<file path="src/rtl/count_seq_pkg.sv">
// ============================================================================
// Module      : count_seq_pkg
// Description : Shared types and constants for the count sequencer arbiter.
// Revision    : 1.0 - initial release
// ============================================================================
`default_nettype none

package count_seq_pkg;

    localparam int c_max_w     = 32;
    localparam int c_max_rep_w = 8;
    localparam int c_max_id_w  = 3;

    localparam logic [c_max_w-1:0] c_rst_count = '0;

    typedef enum logic [1:0] {
        ST_IDLE = 2'd0,
        ST_LOAD = 2'd1,
        ST_RUN  = 2'd2,
        ST_DONE = 2'd3
    } state_t;

    // Fields are sized for the largest supported configuration; instances
    // use only the low bits and leave the rest at zero.
    typedef struct packed {
        logic [c_max_w-1:0]     start_val;
        logic [c_max_w-1:0]     end_val;
        logic                   dir;
        logic [c_max_rep_w-1:0] reps;
        logic [c_max_id_w-1:0]  id;
    } cmd_t;

endpackage

`default_nettype wire

</file>
<file path="src/rtl/updown_load_counter.sv">
// ============================================================================
// Module      : updown_load_counter
// Description : Loadable modulo-2^WIDTH up/down counter, load beats enable.
// Revision    : 1.0 - initial release
// ============================================================================
`default_nettype none

module updown_load_counter
    import count_seq_pkg::*;
#(
    parameter int WIDTH = 4
) (
    input  logic             clk,
    input  logic             rst,
    input  logic             load,
    input  logic             en,
    input  logic             up,
    input  logic [WIDTH-1:0] data_in,
    output logic [WIDTH-1:0] count
);

    localparam logic [WIDTH-1:0] c_one = {{(WIDTH-1){1'b0}}, 1'b1};

    logic [WIDTH-1:0] r_count;

    always_ff @(posedge clk or posedge rst) begin
        if (rst) begin
            r_count <= c_rst_count[WIDTH-1:0];
        end else if (load) begin
            r_count <= data_in;
        end else if (en) begin
            r_count <= up ? (r_count + c_one) : (r_count - c_one);
        end
    end

    assign count = r_count;

endmodule

`default_nettype wire

</file>
<file path="src/rtl/count_seq_arbiter.sv">
// ============================================================================
// Module      : count_seq_arbiter
// Description : Round-robin shares one loadable up/down counter among NREQ
//               command sources and reports completion with the source ID.
// Revision    : 1.0 - initial release
// ============================================================================
`default_nettype none

module count_seq_arbiter
    import count_seq_pkg::*;
#(
    parameter int WIDTH = 4,
    parameter int NREQ  = 2,
    parameter int REP_W = 2,
    parameter int ID_W  = 1
) (
    input  logic               clk,
    input  logic               rst,
    input  logic [NREQ-1:0]       req_valid,
    output logic [NREQ-1:0]       req_ready,
    input  logic [NREQ*WIDTH-1:0] req_start,
    input  logic [NREQ*WIDTH-1:0] req_end,
    input  logic [NREQ-1:0]       req_dir,
    input  logic [NREQ*REP_W-1:0] req_reps,
    output logic [WIDTH-1:0]      count,
    output logic                  busy,
    output logic                  done_valid,
    output logic [ID_W-1:0]       done_id,
    input  logic                  done_ready
);

    localparam logic [c_max_rep_w-1:0] c_rep_one = {{(c_max_rep_w-1){1'b0}}, 1'b1};
    localparam logic [ID_W-1:0]        c_id_one  = {{(ID_W-1){1'b0}}, 1'b1};

    state_t           r_state;
    state_t           w_state_nxt;
    cmd_t             r_cmd;
    cmd_t             w_new_cmd;
    logic [ID_W-1:0]  r_rr_ptr;
    logic [ID_W-1:0]  w_gnt_id;
    logic [ID_W-1:0]  w_id;
    logic [ID_W-1:0]  w_ptr_nxt;
    logic [ID_W:0]    w_sum;
    logic             w_found;
    logic             w_at_end;
    logic             w_load;
    logic             w_en;
    logic             w_unused_bits;

    logic [WIDTH-1:0] w_start [NREQ];
    logic [WIDTH-1:0] w_end   [NREQ];
    logic [REP_W-1:0] w_reps  [NREQ];

    generate
        for (genvar gi = 0; gi < NREQ; gi++) begin : g_unpack
            assign w_start[gi] = req_start[gi*WIDTH +: WIDTH];
            assign w_end[gi]   = req_end[gi*WIDTH +: WIDTH];
            assign w_reps[gi]  = req_reps[gi*REP_W +: REP_W];
        end
    endgenerate

    // First asserted requester at or after the pointer, wrapping at NREQ.
    always_comb begin
        w_found  = 1'b0;
        w_gnt_id = '0;
        w_sum    = '0;
        for (int k = 0; k < NREQ; k++) begin
            w_sum = {1'b0, r_rr_ptr} + (ID_W+1)'(k);
            if (w_sum >= (ID_W+1)'(NREQ)) begin
                w_sum = w_sum - (ID_W+1)'(NREQ);
            end
            if (!w_found && req_valid[w_sum[ID_W-1:0]]) begin
                w_found  = 1'b1;
                w_gnt_id = w_sum[ID_W-1:0];
            end
        end
    end

    always_comb begin
        req_ready = '0;
        if (r_state == ST_IDLE && w_found) begin
            req_ready[w_gnt_id] = 1'b1;
        end
    end

    always_comb begin
        w_new_cmd                        = '0;
        w_new_cmd.start_val[WIDTH-1:0]   = w_start[w_gnt_id];
        w_new_cmd.end_val[WIDTH-1:0]     = w_end[w_gnt_id];
        w_new_cmd.dir                    = req_dir[w_gnt_id];
        w_new_cmd.reps[REP_W-1:0]        = w_reps[w_gnt_id];
        w_new_cmd.id[ID_W-1:0]           = w_gnt_id;
    end

    assign w_id      = r_cmd.id[ID_W-1:0];
    assign w_at_end  = (count == r_cmd.end_val[WIDTH-1:0]);
    assign w_ptr_nxt = (w_id == ID_W'(NREQ-1)) ? '0 : (w_id + c_id_one);

    always_comb begin
        w_state_nxt = r_state;
        w_load      = 1'b0;
        w_en        = 1'b0;
        case (r_state)
            ST_IDLE: if (w_found) w_state_nxt = ST_LOAD;
            ST_LOAD: begin
                w_load      = 1'b1;
                w_state_nxt = ST_RUN;
            end
            ST_RUN: begin
                if (!w_at_end)              w_en        = 1'b1;
                else if (r_cmd.reps != '0)  w_state_nxt = ST_LOAD;
                else                        w_state_nxt = ST_DONE;
            end
            ST_DONE: if (done_ready) w_state_nxt = ST_IDLE;
            default: w_state_nxt = ST_IDLE;
        endcase
    end

    always_ff @(posedge clk or posedge rst) begin
        if (rst) begin
            r_state  <= ST_IDLE;
            r_cmd    <= '0;
            r_rr_ptr <= '0;
        end else begin
            r_state <= w_state_nxt;
            if (r_state == ST_IDLE && w_found) begin
                r_cmd <= w_new_cmd;
            end else if (r_state == ST_RUN && w_at_end && r_cmd.reps != '0) begin
                r_cmd.reps <= r_cmd.reps - c_rep_one;
            end
            if (r_state == ST_DONE && done_ready) begin
                r_rr_ptr <= w_ptr_nxt;
            end
        end
    end

    updown_load_counter #(
        .WIDTH (WIDTH)
    ) u_counter (
        .clk     (clk),
        .rst     (rst),
        .load    (w_load),
        .en      (w_en),
        .up      (r_cmd.dir),
        .data_in (r_cmd.start_val[WIDTH-1:0]),
        .count   (count)
    );

    assign busy       = (r_state != ST_IDLE);
    assign done_valid = (r_state == ST_DONE);
    assign done_id    = w_id;

    // Upper struct bits beyond the configured widths are constant zero.
    assign w_unused_bits = ^r_cmd;

endmodule

`default_nettype wire

</file>
<file path="config.mk">
export PLATFORM = asap7
export DESIGN_NAME = count_seq_arbiter
export DESIGN_NICKNAME = d
export VERILOG_FILES = /design/src/rtl/count_seq_pkg.sv /design/src/rtl/updown_load_counter.sv /design/src/rtl/count_seq_arbiter.sv
export SDC_FILE = /design/constraint.sdc
export NUM_CORES = 1
export LEC_CHECK = 0
export ABC_CLOCK_PERIOD_IN_PS = 435
export BUFFER_PORTS_ARGS = -buffer_cell BUFx2_ASAP7_75t_R
export CORE_AREA = 0.5 0.5 5.4 9.2
export CORNER = TC
export CTS_CLUSTER_DIAMETER = 15
export DETAILED_ROUTE_END_ITERATION = 7
export DIE_AREA = 0 0 5.9 9.7
export PLACE_DENSITY = 0.79
export SYNTH_ARGS = -nofsm -noshare
export SYNTH_HDL_FRONTEND = slang
export SYNTH_HIERARCHICAL = 1
export SYNTH_MINIMUM_KEEP_SIZE = 0
export SYNTH_SLANG_ARGS = --single-unit
</file>
<file path="constraint.sdc">
# times in ps, capacitances in fF
create_clock -name clk -period 435 [get_ports clk]
set_clock_uncertainty 20 [all_clocks]
set_input_delay 65.25 -clock clk [delete_from_list [all_inputs] [get_ports clk]]
set_output_delay 65.25 -clock clk [all_outputs]
set_load 2 [all_outputs]
</file>
==> results of run 1 <==
## synthesized netlist by cell type (all sizes together)
cell type  number
INV            31
DFFASRHQN      25
AO21           10
AO222          10
OA211           8
BUF             7
AND2            6
AND3            6
NAND2           6
AOI21           5
XOR2            5
AOI211          4
XNOR2           4
NOR2            3
OA21            3
OR3             3
AND4            2
AOI22           2
OR4             2
TIEHI           2
AND5            1
AO211           1
AO32            1
FA              1
OAI21           1
## layer usage
layer | routed length, µm | part of all wire (%) | vias up | track usage (%)
M3 | 251 | 60 | 98 | 21.8
M5 | 23 | 5.5 | 0 | 4.05
M1 | - | - | 607 | -
M2 | 122 | 29 | 903 | 17.3
M7 | 0 | 0 | - | 0
M6 | 0 | 0 | 0 | 0
M4 | 23 | 5.5 | 30 | 1.57
## logic make-up (layout without fill, tap and decap cells)
family                     after synthesis  in the layout
adders and majority gates                1              1
other                                    2             25
and+or+nand+nor                         29             29
AOI/OAI and AO/OA                       45             45
buffers and inverters                   38             74
xor gates and xnor gates                 9              9
DFF                                     25             25
## per-stage QoR
step | std cells | instance area [µm²]
2_1_floorplan | 172 | 23.1
3_3_place_gp | 267 | 27.2
3_5_place_dp | 267 | 27.2
4_1_cts | 272 | 27.7
5_1_grt | 272 | 27.7
6_report | 272 | 27.7
## registers in the layout (all words and copies together) (netlist names)
name / cells
r_cmd: 17
u_counter/count: 4
r_state: 2
done_id: 1
r_rr_ptr: 1
## area by class of cell
class | count | area, µm² | share of cell area [%]
tie cells | 25 | 1.09 | 3.95
repair buffers | 39 | 2.89 | 10.4
inverters | 31 | 1.44 | 5.22
well taps | 64 | 1.87 | 6.74
clock buffers | 4 | 0.423 | 1.53
flip-flops and latches | 25 | 9.48 | 34.2
multi-input cells | 84 | 10.5 | 37.9
## critical path, delay by kind of cell (launching register included)
family	cells	cell delay, ps
AOI/OAI and AO/OA	1	53
DFF	1	87
and+or+nand+nor	1	35
buffers and inverters	1	33
## power by group through the flow
stage               clock [mW]  sequential, mW  combinational (mW)
floorplan                    0           0.139               0.239
global route            0.0389           0.146               0.278
detailed placement           0           0.146               0.266
global placement             0           0.145               0.263
finish                  0.0372           0.143               0.268
CTS                     0.0375           0.144               0.268
## how the worst min path moves through the flow
stage                    from                 end  slack [ps]  cells past startpoint
CTS                       rst  u_counter/count[1]           9                      3
floorplan                 rst  u_counter/count[0]          33                      1
detailed placement  r_cmd[10]           r_cmd[10]          39                      1
global placement    r_cmd[10]           r_cmd[10]          38                      1
finish                    rst  u_counter/count[2]           9                      3
global route              rst  u_counter/count[2]           8                      3
==> run_results.csv, run 1 <==
group,metric,value,unit
power,irDropWorstVdd,5960,µV
clocking,hold_buffers,1,
place,port_buffers,35,
power,intPower,0.268,mW
logic_synthesis,synth_comb_area_leader,"compound AO/OA/AOI/OAI gates",
power,p_clk_share,8.3,%
die,coreArea,42.0,µm²
sta,fin_tns_setup,0,ps
worst_setup_path,crit_path_start,"r_state[0]",
die,die_h,9.70,µm
cells_and_area,final_common_cell,"BUFx2",
drt,ant_nets,0,
sta,fmax,2910,MHz
die,io_pins,36,
logic_synthesis,synth_top_area_share,42.9,%
run,drv_cap,0,
logic_synthesis,synth_compound_area_share,27.0,%
power,share_seq_of_total_power,32.0,%
worst_setup_path,critPathSlowestCell,"DFFASRHQNx1",
cells_and_area,fillers,240,
logic_synthesis,yosys.area_share.adder,0.923,%
worst_setup_path,r2r-start,"u_counter/count[2]",
worst_setup_path,cp-endpoint,"req_ready[0]",
sta,setup_viol,0,
logic_synthesis,netlist_area,22.1,µm²
clocking,cts_tree,"built",
place,place_hpwl,345,µm
worst_setup_path,worstSetupEndpointType,"output pin",
worst_setup_path,critPathArrivalTime,258,ps
place,place_ws,129,ps
die,die_area,57.2,µm²
place,gp_congestion,0.507,
power,cellLeakagePower,17.6,nW
global_route,grt_overflow_total,0,
logic_synthesis,ys_seq_elements,25,
clocking,root_buffer,"BUFx2",
power,p_sw,0.180,mW
worst_setup_path,path_class,"flip-flop to output pin",
cells_and_area,syn_to_final_growth,25.2,%
sta,slew_violations,0,
clocking,cts_resized,0,
sta,slew_headroom,44.0,%
worst_setup_path,cpPeakStageDelay,87,ps
hold_path,hp-class,"primary input to asynchronous set/reset pin",
clocking,clk_path_buf_depth,2,
sta,hold_viol,0,
drt,drtIter0Drc,27,
worst_setup_path,r2r_setup_slack,124,ps
drt,drt_pre_antenna_iters,2,
sta,whs,8.53,ps
global_route,grtUsageTotal,9.30,%
drt,route.detailed.drc,0,
worst_setup_path,reg2reg_depth,8,
logic_synthesis,synthCells,149,
logic_synthesis,synth-simple-area-share,12.9,%
cells_and_area,post-route-util,65.9,%
clocking,cts_max_level,1,
global_route,grt_start_max_net_pins,22,
sta,worst_pin_slew,179,ps
die,row_count,32,
worst_setup_path,critPathMaxFanout,12,
logic_synthesis,synth_xor_area_share,6.60,%
global_route,grt_pass1_wl,690,µm
worst_setup_path,worstPathCellList,"AND2x2 > OA211x2 > BUFx2",
clocking,path_clk_slew,43,ps
drt,detail_route.wl_per_cell,1.54,µm
drt,via_per_inst,6.02,
clocking,clkLatencyLatePin,50,ps
logic_synthesis,synth_cell_types,32,
logic_synthesis,synth_top_cell_by_area,"DFFASRHQNx1",
worst_setup_path,reg2reg_to,"u_counter/count[2]",
global_route,grt_pass1_vias,1638,
die,initial_core_util,52.6,%
sta,setup_ws,91.6,ps
run_status,status,"finished, final reports clean",
clocking,cts_inserted_buffers,3,
power,combPwrFrac,59.7,%
cells_and_area,drive_above_1_share,42.3,%
sta,post-route-period-util,78.9,%
drt,wl,420,µm
clocking,cts.sinks,25,
logic_synthesis,syn_avg_cell_area,0.148,µm²
worst_setup_path,required,350,ps
sta,rsz0062_at_grt,"no",
drt,vias,1638,
sta,period_needed,343,ps
logic_synthesis,yosys_warnings,33,
cells_and_area,final_cell_mix,"BUFx2 (39), INVx1 (27), DFFASRHQNx1 (25), TIEHIx1 (25), AO222x2 (10)",
power,power.total,0.448,mW
logic_synthesis,yosysSeqAreaShare,42.9,%
cells_and_area,n_antenna_cell,0,
cells_and_area,final_nets,237,
logic_synthesis,synth.area.top_cells,"DFFASRHQNx1 (43%), AO222x2 (7.9%), INVx1 (5.3%)",
power,powerDensity,16200,mW/mm²
clocking,postCtsSetupRepairBufs,0,
power,switching_share,40.1,%
die,fp.dieW,5.90,µm
worst_setup_path,cp-start-kind,"flip-flop",
Note: power is estimated with default switching activity, not from simulation.
==> run 2, diff against run 1 <==
--- a/config.mk
+++ b/config.mk
@@ -5,14 +5,14 @@
 export SDC_FILE = /design/constraint.sdc
 export NUM_CORES = 1
 export LEC_CHECK = 0
-export ABC_CLOCK_PERIOD_IN_PS = 435
+export ABC_CLOCK_PERIOD_IN_PS = 290
 export BUFFER_PORTS_ARGS = -buffer_cell BUFx2_ASAP7_75t_R
-export CORE_AREA = 0.5 0.5 5.4 9.2
+export CORE_AREA = 0.5 0.5 5.7 9.6
 export CORNER = TC
 export CTS_CLUSTER_DIAMETER = 15
 export DETAILED_ROUTE_END_ITERATION = 7
-export DIE_AREA = 0 0 5.9 9.7
-export PLACE_DENSITY = 0.79
+export DIE_AREA = 0 0 6.2 10.1
+export PLACE_DENSITY = 0.76
 export SYNTH_ARGS = -nofsm -noshare
 export SYNTH_HDL_FRONTEND = slang
 export SYNTH_HIERARCHICAL = 1
==> constraint.sdc (replaced) <==
# times in ps, capacitances in fF
create_clock -name clk -period 290 [get_ports clk]
set_clock_uncertainty 20 [all_clocks]
set_input_delay 43.5 -clock clk [delete_from_list [all_inputs] [get_ports clk]]
set_output_delay 43.5 -clock clk [all_outputs]
set_load 2 [all_outputs]
==> run_results.csv, run 2 (same netlist as run 1, synthesis figures left out) <==
group,metric,value,unit
die,initial_core_util,48.4,%
global_route,grt_start_max_net_pins,22,
cells_and_area,final_cell_mix,"BUFx2 (62), INVx1 (26), DFFASRHQNx1 (25), TIEHIx1 (25), BUFx3 (22)",
drt,via_per_inst,5.59,
global_route,grt_pass1_vias,1765,
clocking,cts_inserted_buffers,3,
cells_and_area,drive_above_1_share,52.2,%
worst_setup_path,worstSetupEndpointType,"flip-flop",
sta,worst_pin_slew,182,ps
clocking,root_buffer,"BUFx2",
die,row_count,33,
worst_setup_path,worstPathCellList,"INVx1 > XOR2x2 > AND4x1 > OR3x1 > INVx2 > AND2x4 > XNOR2x1 > AO21x1",
place,place_hpwl,361,µm
worst_setup_path,reg2reg_to,"u_counter/count[2]",
worst_setup_path,required,305,ps
place,place_ws,14.5,ps
worst_setup_path,critPathSlowestCell,"DFFASRHQNx1",
clocking,clkLatencyLatePin,50,ps
power,intPower,0.446,mW
cells_and_area,final_nets,278,
clocking,clk_path_buf_depth,2,
drt,drtIter0Drc,35,
clocking,cts.sinks,25,
cells_and_area,top_register,"r_cmd",
worst_setup_path,path_class,"flip-flop to flip-flop",
worst_setup_path,cp_num_buf_inv,2,
clocking,cts_max_level,1,
sta,setup_viol,0,
run,drv_cap,0,
worst_setup_path,critPathArrivalTime,297,ps
power,powerDensity,23700,mW/mm²
die,die_area,62.6,µm²
die,coreArea,45.7,µm²
power,cellLeakagePower,21.6,nW
worst_setup_path,critPathMaxFanout,6,
drt,wl,471,µm
global_route,grtUsageTotal,10.1,%
cells_and_area,largest_reg_flops,17,
cells_and_area,post-route-util,67.6,%
sta,slew_headroom,43.0,%
power,share_seq_of_total_power,26.9,%
sta,whs,3.69,ps
worst_setup_path,cpPeakStageDelay,69,ps
power,power.total,0.730,mW
global_route,grt_pass1_wl,767,µm
cells_and_area,final_common_cell,"BUFx2",
worst_setup_path,reg2reg_depth,8,
drt,ant_nets,0,
sta,setup_ws,8.67,ps
cells_and_area,syn_to_final_growth,39.7,%
worst_setup_path,critPathTopFamily,"simple AND/OR/NAND/NOR gates",
power,p_sw,0.284,mW
power,combPwrFrac,67.1,%
place,gp_congestion,0.493,
power,irDropWorstVdd,11700,µV
global_route,grt_overflow_total,0,
drt,drt_pre_antenna_iters,2,
worst_setup_path,cp-start-kind,"flip-flop",
sta,rsz0062_at_grt,"no",
clocking,cts_tree,"built",
clocking,path_clk_slew,42,ps
hold_path,hp-class,"primary input to asynchronous set/reset pin",
worst_setup_path,r2r_setup_slack,9,ps
drt,vias,1761,
run_status,status,"finished, final reports clean",
sta,fmax,3550,MHz
die,fp.dieW,6.20,µm
sta,fin_tns_setup,0,ps
drt,detail_route.wl_per_cell,1.50,µm
sta,period_needed,281,ps
worst_setup_path,r2r-start,"u_counter/count[3]",
drt,route.detailed.drc,0,
power,p_clk_share,6.0,%
die,die_h,10.1,µm
cells_and_area,n_antenna_cell,0,
place,port_buffers,35,
sta,slew_violations,0,
sta,post-route-period-util,97.0,%
die,io_pins,36,
sta,hold_viol,0,
power,switching_share,38.9,%
==> run 2: worst reg2reg max path, stage by stage, from the launching register on <==
cell and delay, ps:
DFFASRHQNx1 69, INVx1 19, XOR2x2 29, AND4x1 20, OR3x1 32, INVx2 17, AND2x4 23, XNOR2x1 21
AO21x1 19
==> run 2: area by class of cell <==
type	instances	area (µm²)
fillers	249	14.8
flip-flops and latches	25	9.48
well taps	66	1.92
multi-input cells	84	10.5
repair buffers	80	6.15
inverters	31	1.46
clock buffers	4	0.292
tie cells	25	1.09
==> run 2: power by group through the flow <==
stage | combinational (mW) | sequential (mW) | clock [mW]
floorplan | 0.363 | 0.209 | 0
global placement | 0.463 | 0.202 | 0
detailed placement | 0.467 | 0.202 | 0
CTS | 0.488 | 0.197 | 0.0440
global route | 0.510 | 0.199 | 0.0477
finish | 0.490 | 0.196 | 0.0439
==> run 2: worst max path at each step <==
stage | start | end | slack, ps | depth (start not counted)
2_1_floorplan | u_counter/count[2] | u_counter/count[2] | -26 | 9
3_3_place_gp | u_counter/count[1] | u_counter/count[2] | 16 | 8
3_5_place_dp | u_counter/count[2] | u_counter/count[2] | 15 | 8
4_1_cts | u_counter/count[3] | u_counter/count[2] | 9 | 8
5_1_grt | r_cmd[4] | r_cmd[6] | 1 | 4
6_report | u_counter/count[3] | u_counter/count[2] | 9 | 8
==> run 2: timing repair <==
item / in CTS / in global routing
endpoints found under the setup margin: 2 / 0
endpoints found under the hold margin: 16 / 0
setup buffers: 3 / 0
hold buffers: 23 / 0
resized for setup: 0 / 0
==> run 2: metrics by stage <==
| step | cell area [µm²] | cells |
|---|---|---|
| after floorplan | 23.2 | 172 |
| after global placement | 28.6 | 285 |
| after detailed placement | 28.6 | 285 |
| after CTS | 30.9 | 315 |
| after global routing | 30.9 | 315 |
| final | 30.9 | 315 |
==> run 2: routing by layer <==
metal / track usage (%) / wire length (µm) / vias up
M7: 0 / 0 / -
M6: 0 / 0 / 0
M5: 2.92 / 20 / 0
M4: 1.36 / 25 / 26
M3: 24.5 / 286 / 81
M2: 19.0 / 140 / 965
M1: - / - / 689
==> run 3, diff against run 2 <==
--- a/config.mk
+++ b/config.mk
@@ -5,14 +5,13 @@
 export SDC_FILE = /design/constraint.sdc
 export NUM_CORES = 1
 export LEC_CHECK = 0
-export ABC_CLOCK_PERIOD_IN_PS = 290
+export ABC_CLOCK_PERIOD_IN_PS = 350
 export BUFFER_PORTS_ARGS = -buffer_cell BUFx2_ASAP7_75t_R
-export CORE_AREA = 0.5 0.5 5.7 9.6
+export CORE_AREA = 0.5 0.5 6.2 10.6
 export CORNER = TC
 export CTS_CLUSTER_DIAMETER = 15
 export DETAILED_ROUTE_END_ITERATION = 7
-export DIE_AREA = 0 0 6.2 10.1
-export PLACE_DENSITY = 0.76
+export DIE_AREA = 0 0 6.7 11.1
 export SYNTH_ARGS = -nofsm -noshare
 export SYNTH_HDL_FRONTEND = slang
 export SYNTH_HIERARCHICAL = 1
==> constraint.sdc (replaced) <==
# times in ps, capacitances in fF
create_clock -name clk -period 350 [get_ports clk]
set_clock_uncertainty 20 [all_clocks]
set_input_delay 52.5 -clock clk [delete_from_list [all_inputs] [get_ports clk]]
set_output_delay 52.5 -clock clk [all_outputs]
set_load 2 [all_outputs]
==> run_results.csv, run 3 (same netlist as run 1, synthesis figures left out) <==
group,metric,value,unit
run_status,status,"finished, final reports clean",
global_route,m4_usage,1.18,%
drt,route.detailed.drc,0,
sta,rsz0062_at_grt,"no",
cells_and_area,final_cell_mix,"BUFx2 (53), INVx1 (27), DFFASRHQNx1 (25), TIEHIx1 (25), AO222x2 (10)",
global_route,grt_pass1_vias,1662,
power,cellLeakagePower,18.4,nW
worst_setup_path,worstSetupEndpointType,"output pin",
place,gp_congestion,0.517,
sta,setup_viol,0,
global_route,grtUsagem3,18.5,%
global_route,grt_use_m2,14.7,%
drt,via_per_inst,5.68,
drt,drt_pre_antenna_iters,5,
drt,drtIter0Drc,23,
worst_setup_path,cp-start-kind,"flip-flop",
cells_and_area,syn_to_final_growth,30.6,%
die,coreArea,56.1,µm²
clocking,cts_tree,"built",
worst_setup_path,required,278,ps
power,powerDensity,19200,mW/mm²
clocking,clkLatencyLatePin,50,ps
drt,vias,1680,
drt,wl,454,µm
place,placed_cell_area,27.6,µm²
cells_and_area,n_antenna_cell,0,
die,fp.dieW,6.70,µm
cells_and_area,final_nets,251,
global_route,grt_pass1_wl,730,µm
global_route,busiest_layer,"M3",
worst_setup_path,cp.depth,4,
place,place_hpwl,367,µm
cells_and_area,largest_reg_flops,17,
cells_and_area,fin_area,28.9,µm²
clocking,clk_path_buf_depth,2,
die,die_area,74.4,µm²
die,io_pins,36,
sta,worst_pin_slew,186,ps
sta,post-route-period-util,96.9,%
sta,fmax,2950,MHz
sta,period_needed,339,ps
hold_path,holdPathStages,3,
worst_setup_path,worstPathCellList,"AND2x2 > INVx1 > AOI211x1 > BUFx2",
place,port_buffers,35,
sta,slew_headroom,41.9,%
drt,detail_route.wl_per_cell,1.53,µm
worst_setup_path,reg2reg_depth,8,
sta,slew_violations,0,
clocking,root_buffer,"BUFx2",
cells_and_area,top_register,"r_cmd",
sta,fin_tns_setup,0,ps
clocking,path_clk_slew,42,ps
clocking,cts.sinks,25,
cells_and_area,drive_above_1_share,45.9,%
drt,ant_nets,0,
global_route,grt_start_max_net_pins,22,
worst_setup_path,path_class,"flip-flop to output pin",
cells_and_area,final_common_cell,"BUFx2",
worst_setup_path,critPathArrivalTime,267,ps
worst_setup_path,cp_num_buf_inv,2,
clocking,postCtsSetupRepairBufs,0,
run,drv_cap,0,
clocking,cts_inserted_buffers,3,
power,irDropWorstVdd,8120,µV
worst_setup_path,critPathTopFamily,"flip-flops",
hold_path,hp-class,"primary input to flip-flop",
die,die_h,11.1,µm
sta,hold_viol,0,
worst_setup_path,critPathMaxFanout,8,
clocking,cts_max_level,1,
die,row_count,37,
cells_and_area,fillers,308,
worst_setup_path,critPathSlowestCell,"DFFASRHQNx1",
global_route,grt_overflow_total,0,
global_route,grtUsageTotal,7.87,%
die,initial_core_util,39.4,%
worst_setup_path,cpPeakStageDelay,86,ps
==> run 3: worst paths after layout <==
kind | endpoint | slack (ps) | from
max in group asynchronous | r_cmd[11] | 236 | rst
hold / removal | r_state[0] | 2 | done_ready
hold reg to reg | r_cmd[10] | 37 | r_cmd[10]
setup / recovery | req_ready[1] | 11 | r_state[0]
setup reg to reg | u_counter/count[2] | 41 | u_counter/count[0]
min in group asynchronous | u_counter/count[3] | 14 | rst
==> run 3: layout make-up <==
class	count	area (µm²)	share of cell area [%]
Sequential cell	25	9.48	32.8
Tie cell	25	1.09	3.79
Tap cell	74	2.16	7.47
Clock buffer	4	0.292	1.01
Timing Repair Buffer	53	3.92	13.6
Multi-Input combinational cell	84	10.5	36.3
Inverter	31	1.44	5.00
==> run 3: stage by stage <==
stage / power (mW) / setup WS (ps) / util, % / std cells / hold WS [ps]
floorplan: 0.469 / 15.3 / - / 172 / 20.0
global placement: 0.512 / 48.9 / 49.1 / 278 / 40.0
detailed placement: 0.517 / 48.7 / 49.1 / 278 / 39.6
CTS: 0.554 / 9.82 / 50.4 / 288 / 0.0607
global route: 0.576 / 1.00 / 51.5 / 296 / 0.0874
finish: 0.555 / 11.0 / 51.5 / 296 / 2.06
==> run 3: where the power goes <==
| part | total [mW] | internal, mW | switching, mW |
|---|---|---|---|
| registers | 0.176 | 0.138 | 0.0376 |
| logic | 0.342 | 0.179 | 0.163 |
| clock network | 0.0366 | 0.0117 | 0.0249 |
==> run 3: routing by layer <==
layer  wire (µm)  vias up
M7             0        -
M6             0        0
M5            23        0
M4            18       33
M3           273       78
M2           139      934
M1             -      635
==> run 3: tightest hold or removal path: cells and delay by family <==
| family | cells | cell delay, ps |
|---|---|---|
| AO/OA/AOI/OAI | 1 | 19 |
| buffers and inverters | 2 | 22 |
==> run 3: timing repair <==
action	in CTS	in global routing
endpoints found under the setup margin	0	0
endpoints found under the hold margin	7	8
gates resized for setup	0	0
hold buffers	6	8
